## config.mk

```make
export PLATFORM = ihp-sg13g2
export DESIGN_NAME = seq_divider_6by3_flat
export DESIGN_NICKNAME = d
export VERILOG_FILES = /design/src/rtl/seq_divider_6by3_pkg.sv /design/src/rtl/seq_divider_6by3_if.sv /design/src/rtl/seq_divider_6by3_div_step.sv /design/src/rtl/seq_divider_6by3.sv /design/src/flat_wrapper.sv
export SDC_FILE = /design/constraint.sdc
export NUM_CORES = 1
export LEC_CHECK = 0
export ABC_AREA = 1
export BUFFER_PORTS_ARGS = -buffer_cell sg13g2_buf_2
export CAP_MARGIN = 10
export CELL_PAD_IN_SITES_DETAIL_PLACEMENT = 0
export CELL_PAD_IN_SITES_GLOBAL_PLACEMENT = 1
export CORE_ASPECT_RATIO = 0.7
export CORE_MARGIN = 24
export CORE_UTILIZATION = 44
export CTS_CLUSTER_DIAMETER = 100
export DETAILED_ROUTE_END_ITERATION = 12
export GPL_TIMING_DRIVEN = 1
export PLACE_DENSITY = 0.78
export REMOVE_ABC_BUFFERS = 1
export SLEW_MARGIN = 20
export SYNTH_ARGS = -nofsm -noshare
export SYNTH_HDL_FRONTEND = slang
export SYNTH_SLANG_ARGS = --single-unit
export TNS_END_PERCENT = 5
```

## constraint.sdc

```tcl
create_clock -name clk -period 1.3 [get_ports clk]
set_input_delay 0.065 -clock clk [delete_from_list [all_inputs] [get_ports clk]]
set_output_delay 0.065 -clock clk [all_outputs]
set_load 0.1 [all_outputs]
```

## src/rtl/seq_divider_6by3_pkg.sv

```systemverilog
// Shared widths and state encoding for the sequential 6-by-3 restoring divider.
package seq_divider_6by3_pkg;

  localparam int unsigned DIVIDEND_W = 6;
  localparam int unsigned DIVISOR_W  = 3;
  localparam int unsigned CNT_W      = $clog2(DIVIDEND_W + 1);

  typedef enum logic [1:0] {
    IDLE,
    RUN,
    DONE
  } state_t;

endpackage

```

## src/rtl/seq_divider_6by3_if.sv

```systemverilog
// Request/result bundle for the divider: start handshake, operands and registered results.
interface seq_divider_6by3_if;
  import seq_divider_6by3_pkg::*;

  logic                  start;
  logic [DIVIDEND_W-1:0] dividend;
  logic [DIVISOR_W-1:0]  divisor;
  logic                  ready;
  logic                  valid;
  logic [DIVIDEND_W-1:0] quotient;
  logic [DIVISOR_W-1:0]  remainder;
  logic                  div_by_zero;

  modport master (
    output start, dividend, divisor,
    input  ready, valid, quotient, remainder, div_by_zero
  );

  modport slave (
    input  start, dividend, divisor,
    output ready, valid, quotient, remainder, div_by_zero
  );

endinterface

```

## src/rtl/seq_divider_6by3_div_step.sv

```systemverilog
// One restoring-division step: shift in the next dividend bit, compare, conditionally subtract.
module div_step
  import seq_divider_6by3_pkg::*;
(
  input  logic [DIVISOR_W:0]   rem_in,
  input  logic                 bit_in,
  input  logic [DIVISOR_W-1:0] divisor,
  output logic [DIVISOR_W:0]   rem_out,
  output logic                 qbit
);

  logic [DIVISOR_W:0] t;

  always_comb begin
    t       = {rem_in[DIVISOR_W-1:0], bit_in};
    // rem_in MSB is always zero (remainder < divisor); folding it in keeps the step total.
    qbit    = rem_in[DIVISOR_W] || (t >= {1'b0, divisor});
    rem_out = qbit ? (t - {1'b0, divisor}) : t;
  end

endmodule

```

## src/rtl/seq_divider_6by3.sv

```systemverilog
// Sequential restoring divider: 6-bit dividend / 3-bit divisor, one quotient bit per clock.
module seq_divider_6by3
  import seq_divider_6by3_pkg::*;
(
  input  logic              clk,
  input  logic              rst_n,
  seq_divider_6by3_if.slave bus
);

  state_t                state_q, state_d;
  logic [CNT_W-1:0]      cnt_q;
  logic [DIVIDEND_W-1:0] shift_q;
  logic [DIVIDEND_W-2:0] quot_q;
  logic [DIVISOR_W-1:0]  divisor_q;
  logic [DIVISOR_W:0]    rem_q, rem_next;
  logic [DIVIDEND_W-1:0] quotient_q;
  logic [DIVISOR_W-1:0]  remainder_q;
  logic                  dbz_q;
  logic                  qbit;
  logic                  accept, last_iter;

  div_step u_step (
    .rem_in  (rem_q),
    .bit_in  (shift_q[DIVIDEND_W-1]),
    .divisor (divisor_q),
    .rem_out (rem_next),
    .qbit    (qbit)
  );

  always_ff @(posedge clk or negedge rst_n) begin
    if (!rst_n) state_q <= IDLE;
    else        state_q <= state_d;
  end

  always_comb begin
    state_d   = state_q;
    accept    = 1'b0;
    last_iter = 1'b0;
    case (state_q)
      IDLE: begin
        if (bus.start) begin
          accept  = 1'b1;
          state_d = (bus.divisor == '0) ? DONE : RUN;
        end
      end
      RUN: begin
        if (cnt_q == CNT_W'(DIVIDEND_W - 1)) begin
          last_iter = 1'b1;
          state_d   = DONE;
        end
      end
      DONE:    state_d = IDLE;
      default: state_d = IDLE;
    endcase
  end

  // quot_q holds one bit fewer than the quotient; the last qbit joins it on the load into quotient_q.
  always_ff @(posedge clk or negedge rst_n) begin
    if (!rst_n) begin
      cnt_q       <= '0;
      shift_q     <= '0;
      quot_q      <= '0;
      divisor_q   <= '0;
      rem_q       <= '0;
      quotient_q  <= '0;
      remainder_q <= '0;
      dbz_q       <= 1'b0;
    end else if (accept) begin
      shift_q   <= bus.dividend;
      divisor_q <= bus.divisor;
      rem_q     <= '0;
      cnt_q     <= '0;
      quot_q    <= '0;
      if (bus.divisor == '0) begin
        quotient_q  <= '1;
        remainder_q <= '0;
        dbz_q       <= 1'b1;
      end
    end else if (state_q == RUN) begin
      shift_q <= shift_q << 1;
      rem_q   <= rem_next;
      quot_q  <= {quot_q[DIVIDEND_W-3:0], qbit};
      cnt_q   <= cnt_q + CNT_W'(1);
      if (last_iter) begin
        quotient_q  <= {quot_q, qbit};
        remainder_q <= rem_next[DIVISOR_W-1:0];
        dbz_q       <= 1'b0;
      end
    end
  end

  assign bus.ready       = (state_q == IDLE);
  assign bus.valid       = (state_q == DONE);
  assign bus.quotient    = quotient_q;
  assign bus.remainder   = remainder_q;
  assign bus.div_by_zero = dbz_q;

endmodule

```

## src/flat_wrapper.sv

```systemverilog
// flat-port wrapper written by rule: the top's interface ports become plain ports
module seq_divider_6by3_flat import seq_divider_6by3_pkg::*;
  (clk, rst_n, bus_start, bus_dividend, bus_divisor, bus_ready, bus_valid, bus_quotient, bus_remainder, bus_div_by_zero);
  seq_divider_6by3_if bus_i ();
  input  logic clk;
  input  logic rst_n;
  input wire logic [$bits(bus_i.start)-1:0] bus_start;
  input wire logic [$bits(bus_i.dividend)-1:0] bus_dividend;
  input wire logic [$bits(bus_i.divisor)-1:0] bus_divisor;
  output wire logic [$bits(bus_i.ready)-1:0] bus_ready;
  output wire logic [$bits(bus_i.valid)-1:0] bus_valid;
  output wire logic [$bits(bus_i.quotient)-1:0] bus_quotient;
  output wire logic [$bits(bus_i.remainder)-1:0] bus_remainder;
  output wire logic [$bits(bus_i.div_by_zero)-1:0] bus_div_by_zero;
  assign bus_i.start = bus_start;
  assign bus_i.dividend = bus_dividend;
  assign bus_i.divisor = bus_divisor;
  assign bus_ready = bus_i.ready;
  assign bus_valid = bus_i.valid;
  assign bus_quotient = bus_i.quotient;
  assign bus_remainder = bus_i.remainder;
  assign bus_div_by_zero = bus_i.div_by_zero;
  seq_divider_6by3 u_core (.clk(clk), .rst_n(rst_n), .bus(bus_i));
endmodule
```

==> impl_results.md, run 1 <==
* Worst min path class: input port to flop
* Dpl hpwl at roughly 3.8 mm
* Layout Nets at 217
* Cts hold-fix bufs at 0
* Pre-antenna DRT Iters at 4
* CTS Sinks at 33
* Fmax at 869 MHz
* Clock Tree Buf Depth at 2
* Clock Pin Slew Worst Setup and Hold Paths at about 0.04 ns
* Wire length on Metal3 at 2.34 mm
* Die area at 0.0161 mm^2
* Post-route DRC at 0
* Worst Path Required at 1.40 ns
* Root buf cell: buf_4
* End-of-flow core utilization at 0.560
* Num rows at 16
* Worst r2r dst: u_core.bus.remainder[0]
* Maximum vdd drop at 10.7 mV
* Initial antenna violation count at 0
* Register area at 0.00162 mm^2
* Pins Over Slew Limit at 0
* Sequential area share after synthesis at 0.596
* RD Place Congestion at approximately 0.5
* Worst R2R Path Depth at 9
* Sequential Power Share at 0.491
* H-tree depth at 3
* Max cap viols at 0
* Outcome: completed
* Proportion of layout cells with a drive suffix above 1 at 0.224
* Port Buffer Count at 23
* R2R Setup Slk at 0.15 ns
* DR vias at approximately 1200
* Clock power frac at 0.116
* Filler cells at 319
* Pwr/cell area at 1400 mW/mm^2
* Comb pwr share at 0.393
* Crit-path max FO at 4
* Sw Share at 0.366
* Die Ht at 114 um
* Rel. slew slack at 0.899
* Global route total overflow at 0
* Most frequent cells in the layout: dfrbpq_1 (33), nand2_1 (32), inv_1 (30), buf_2 (23), o21ai_1 (17)
* Post-synth design cell area at 0.00271 mm^2
* Synth top area cells: dfrbpq_1 (60%), nand2_1 (8.6%), o21ai_1 (5.7%)
* DR WL Metal4 at 55 um
* Multi-input logic area at 905 um^2
* Die X at 142 um
* Yosys reg bits at 33
* Top layer in use: Metal5
* Synth top area share at 0.596
* Tap cells at 0
* CP Capture Type: flop
* RSZ-0062 raised after global routing: no
* Ant diodes at 0
* Post-Syn Instances at about 160
* Hold path startpoint: bus_dividend[0]
* Avg Vias per Cell at 5.72
* Synth-to-Final Area Change at 16.8%
* Initial core utilization at 0.479
* Global-route wire length before repair at 8.09 mm
* Final Hold Viols at 0
* WL final at ~5 mm
* Commonest non-fill, non-tap cell in the layout: dfrbpq_1
* Post-DRT Antenna Nets at 0
* Crit path DAT at 1.25 ns
* Critical path launch point type: flop
* Core area at 0.00566 mm^2
* Primary FF master, synth: dfrbpq_1
* Synth cell types at 23
* Yosys warns at 1
* Worst-Skew Late Latency at 0.22 ns
* Largest net degree at the start of global routing at 9
* CTS tree: done
* Final setup margin at between 0.1 and 0.15 ns
* Tcrit/Tclk final at 0.886
* Kind of critical path: flop to flop
* Vias in the first global route at 1299
* Psw at 1.62 mW
* PnR Total Power at ~4.4 mW
* Initial drt markers at 68
* Syn avg cell area at 17.1 um^2
* Cts repair resizes at 0
* Max-fanout violation count at 0
* Crit path time final at ~1.2 ns
* DP Worst Slack at between 0.1 and 0.15 ns
* Tot GR Track Use at 0.0470
* WL Metal2 at 2.57 mm
* Layout Skew at 0.00438 ns
* Lkg Pwr at 169 nW
* WL per Instance at between 20 and 25 um
* Final setup viols at 0
* Worst-Margin Slew at about 0.25 ns
* Worst hold path endpoint: u_core.shift_q[0]
* Area leader, netlist: dfrbpq_1
* Total CTS buffers at 9
* Cell Int Power at 2.81 mW
* Worst hold slack at 0.0166 ns
* Reg2reg start: u_core.divisor_q[0]
* I/O pin cnt at 24
* Hold Path Depth at 3
==> flip-flops by register name (all words and copies together), names as in the netlist <==
signal                  flops
u_core.quot_q               5
u_core.bus.remainder        3
u_core.bus.quotient         6
u_core.divisor_q            3
u_core.state_q              2
u_core.shift_q              6
u_core.rem_q                4
u_core.bus.div_by_zero      1
u_core.cnt_q                3
==> synthesized netlist by cell type, drive strengths merged (3+ instances only) <==
| cell | instances |
|---|---|
| xnor2 | 3 |
| nor2b | 6 |
| inv | 28 |
| nand3 | 4 |
| mux2 | 3 |
| nor2 | 7 |
| dfrbpq | 33 |
| nand2 | 35 |
| a21oi | 5 |
| a22oi | 10 |
| o21ai | 17 |
==> stage by stage <==
stage / setup TNS [ns] / instances / instance area [um^2]
floorplan: -0.998 / 157 / 2690
global placement: 0 / 192 / 2990
detailed placement: 0 / 192 / 2990
CTS: 0 / 208 / 3160
global route: 0 / 210 / 3170
finish: 0 / 210 / 3170
==> cell families after synthesis <==
family,synth area share
DFF,0.596
xor gates and xnor gates,0.0214
buffers and inverters,0.0709
muxes,0.0201
AOI/OAI and AO/OA,0.118
and+or+nand+nor,0.174
==> per-layer routing <==
layer / track usage / vias to the layer above
Metal5: 0 / -
Metal4: 0 / 2
Metal3: 0.0796 / 14
Metal2: 0.112 / 547
Metal1: - / 639
==> worst max-delay path by stage <==
stage,startpoint,end,slack [ns]
floorplan,u_core.state_q[0],u_core.rem_q[0],-0.18
global placement,u_core.divisor_q[0],u_core.bus.remainder[1],0.17
detailed placement,u_core.divisor_q[0],u_core.rem_q[1],0.14
CTS,u_core.divisor_q[0],u_core.rem_q[1],0.12
global route,u_core.divisor_q[0],u_core.bus.remainder[2],0.02
finish,u_core.divisor_q[0],u_core.bus.remainder[0],0.15
==> power groups by stage <==
stage                     logic (mW)  clock network (mW)  registers [mW]
after floorplan                0.883                   0            2.60
after global placement          1.69                   0            2.18
after detailed placement        1.72                   0            2.19
after CTS                       1.74               0.528            2.18
after global routing            1.93               0.572            2.21
final                           1.74               0.515            2.18
==> what timing repair did <==
item,in CTS,in global routing
hold endpoints to repair,0,0
setup endpoints to repair,0,4
setup buffers,0,2
==> worst max-delay path: stages (launching register included) <==
cell and delay [ns]:
dfrbpq_1 0.22, nand2_2 0.09, a21oi_2 0.09, nor2b_2 0.05, nor2b_2 0.06, nand3_1 0.17, buf_1 0.12, nand3_1 0.05
nand4_1 0.13, nand2_1 0.05
==> final cells by class <==
cell class / instances / share of cell area
clock buffers: 9 / 0.0412
clock inverters: 7 / 0.0120
inverters: 28 / 0.0532
multi-input cells: 96 / 0.286
flip-flops and latches: 33 / 0.510
repair buffers: 37 / 0.0979
No activity file was read; power rests on OpenSTA's default activity.
==> inputs of run 2 (changes only) <==
--- a/config.mk
+++ b/config.mk
@@ -11,11 +11,11 @@
 export CELL_PAD_IN_SITES_DETAIL_PLACEMENT = 0
 export CELL_PAD_IN_SITES_GLOBAL_PLACEMENT = 1
 export CORE_ASPECT_RATIO = 0.7
-export CORE_MARGIN = 24
+export CORE_MARGIN = 25
 export CORE_UTILIZATION = 44
 export CTS_CLUSTER_DIAMETER = 100
 export DETAILED_ROUTE_END_ITERATION = 12
-export GPL_TIMING_DRIVEN = 1
+export GPL_TIMING_DRIVEN = 0
 export PLACE_DENSITY = 0.78
 export REMOVE_ABC_BUFFERS = 1
 export SLEW_MARGIN = 20
==> impl_results.md, run 2 (synthesis results as in run 1) <==
* Outcome: completed
* Worst-Margin Slew at 0.241 ns (-0.0129 ns)
* WL per Instance at 24.1 um (+1.5%)
* Fmax at 837 MHz (-3.6%)
* Worst-Skew Late Latency at 0.22 ns (about the same)
* Crit-path leading delay family: buffers and inverters
* Worst hold slack at 0.0356 ns (+0.0191 ns)
* CP bufs+invs at 5 (+4)
* Core area at 0.00563 mm^2 (-0.51%)
* Die X at 144 um (+1.4%)
* Worst Path Required at 1.40 ns (about the same)
* Tap cells at 0 (unchanged)
* Num rows at 16 (unchanged)
* Largest net degree at the start of global routing at 9 (unchanged)
* Final Hold Viols at 0 (unchanged)
* Avg Vias per Cell at 5.70 (-0.39%)
* Multi-input logic area at 909 um^2 (+0.40%)
* Initial antenna violation count at 0 (unchanged)
* DR vias at 1203 (+0.083%)
* Max incr delay on CP at 0.21 ns (about the same)
* Commonest non-fill, non-tap cell in the layout: nand2_1
* Kind of critical path: flop to flop
* Ant diodes at 0 (unchanged)
* Fin Setup TNS at 0 ns (unchanged)
* Most frequent cells in the layout: nand2_1 (32), inv_1 (30), dfrbpq_1 (30), buf_2 (23), o21ai_1 (17)
* CTS Sinks at 33 (unchanged)
* Proportion of layout cells with a drive suffix above 1 at 0.265 (+0.0416)
* Initial drt markers at 91 (+34%)
* Register area at 0.00162 mm^2 (+0.34%)
* Clock Pin Slew Worst Setup and Hold Paths at 0.04 ns (about the same)
* Total CTS buffers at 9 (unchanged)
* Max cap viols at 0 (unchanged)
* Global-route wire length before repair at 8.34 mm (+3.1%)
* Maximum vdd drop at 43.0 mV (+300%)
* Max-fanout violation count at 0 (unchanged)
* Filler cells at 306 (-4.1%)
* WL final at 5.10 mm (+2.0%)
* Post-DRT Antenna Nets at 0 (unchanged)
* Placed Cells at 191 (-0.52%)
* Crit path DAT at 1.30 ns (+0.05 ns)
* Slowest CP cell: dfrbpq_1
* Layout Skew at 0.00574 ns (+0.00136 ns)
* Non-Filler Instances at 211 (+0.48%)
* Rel. slew slack at 0.904 (+0.00513)
* Post-route DRC at 0 (unchanged)
* Crit-path max FO at 8 (+4)
* Synth-to-Final Area Change at 19.1%
* Crit path time final at 1.19 ns (+0.0434 ns)
* H-tree depth at 3 (unchanged)
* R2R Setup Slk at 0.11 ns (-0.04 ns)
* Lkg Pwr at 169 nW (-0.37%)
* I/O pin cnt at 24 (unchanged)
* Die Ht at 116 um (+1.8%)
* End-of-flow core utilization at 0.574 (+0.0138)
* CP Capture Type: flop
* Worst min path class: input port to flop
* Vias in the first global route at 1323 (+1.8%)
* Pre-antenna DRT Iters at 4 (unchanged)
* Crit-path cells: inv_1, nor2_2, buf_8, inv_2, nor2_2, a21oi_2, buf_4, inv_2, nand4_1, nand2_1
* Critical path launch point type: flop
* Tot GR Track Use at 0.0458 (-0.00117)
* Clock Tree Buf Depth at 2 (unchanged)
* Global route total overflow at 0 (unchanged)
* Tcrit/Tclk final at 0.919 (+0.0334)
* Dpl hpwl at 3.90 mm (+3.1%)
* Cts hold-fix bufs at 0 (unchanged)
* RSZ-0062 raised after global routing: yes
* RD Place Congestion at 0.465 (-8.3%)
* Root buf cell: buf_4
* CTS tree: done
* Final setup viols at 0 (unchanged)
* Layout Nets at 218 (+0.46%)
* Initial core utilization at 0.482 (+0.00247)
* Pins Over Slew Limit at 0 (unchanged)
* Pwr/cell area at 1410 mW/mm^2 (+0.59%)
* Die area at 0.0166 mm^2 (+3.2%)
* Port Buffer Count at 23 (unchanged)
-- run 2: final cells by class --
class                      instances  share of cell area
clock inverter                     7              0.0118
timing repair buffer              38               0.112
clock buffer                       9              0.0404
sequential                        33               0.502
inverter                          28              0.0522
multi-input combinational         96               0.281
-- run 2: through the flow --
stage          setup slack [ns]  power [mW]  cell area (um^2)
2_1_floorplan            -0.185        3.48              2690
3_3_place_gp             -0.240        3.82              2900
3_5_place_dp             -0.291        3.92              2980
4_1_cts                 0.00259        4.49              3170
5_1_grt                -0.00224        4.84              3230
6_report                  0.105        4.55              3230
-- run 2: timing repair --
item                                   CTS  global route
gates resized for setup                  6             9
endpoints found under the hold margin    0             0
setup buffers                            1             3
setup endpoints to repair               17            12
pin swaps                                1             3
-- run 2: worst paths after layout --
check,start,end,depth (start not counted)
max,u_core.state_q[0],u_core.bus.remainder[0],10
min,bus_dividend[0],u_core.shift_q[0],3
max reg2reg,u_core.state_q[0],u_core.bus.remainder[0],10
min reg2reg,u_core.bus.quotient[2],u_core.bus.quotient[2],2
max in group asynchronous,rst_n,u_core.quot_q[0],4
min in group asynchronous,rst_n,u_core.shift_q[1],2
-- run 2: routing by layer --
layer	track usage	wire length, um
Metal2	0.106	2650
Metal4	0	63
Metal3	0.0798	2380
Metal5	0	9
-- run 2: tightest hold or removal path, cell delays in order --
cell	delay, ns
buf_2	0.06
inv_1	0.04
o21ai_1	0.06
-- run 2: report_power, final --
| group | total, mW | switching [mW] | internal, mW |
|---|---|---|---|
| Clock | 0.528 | 0.258 | 0.270 |
| Sequential | 2.18 | 0.172 | 2.01 |
| Combinational | 1.84 | 1.23 | 0.608 |
| Total | 4.55 | 1.66 | 2.89 |
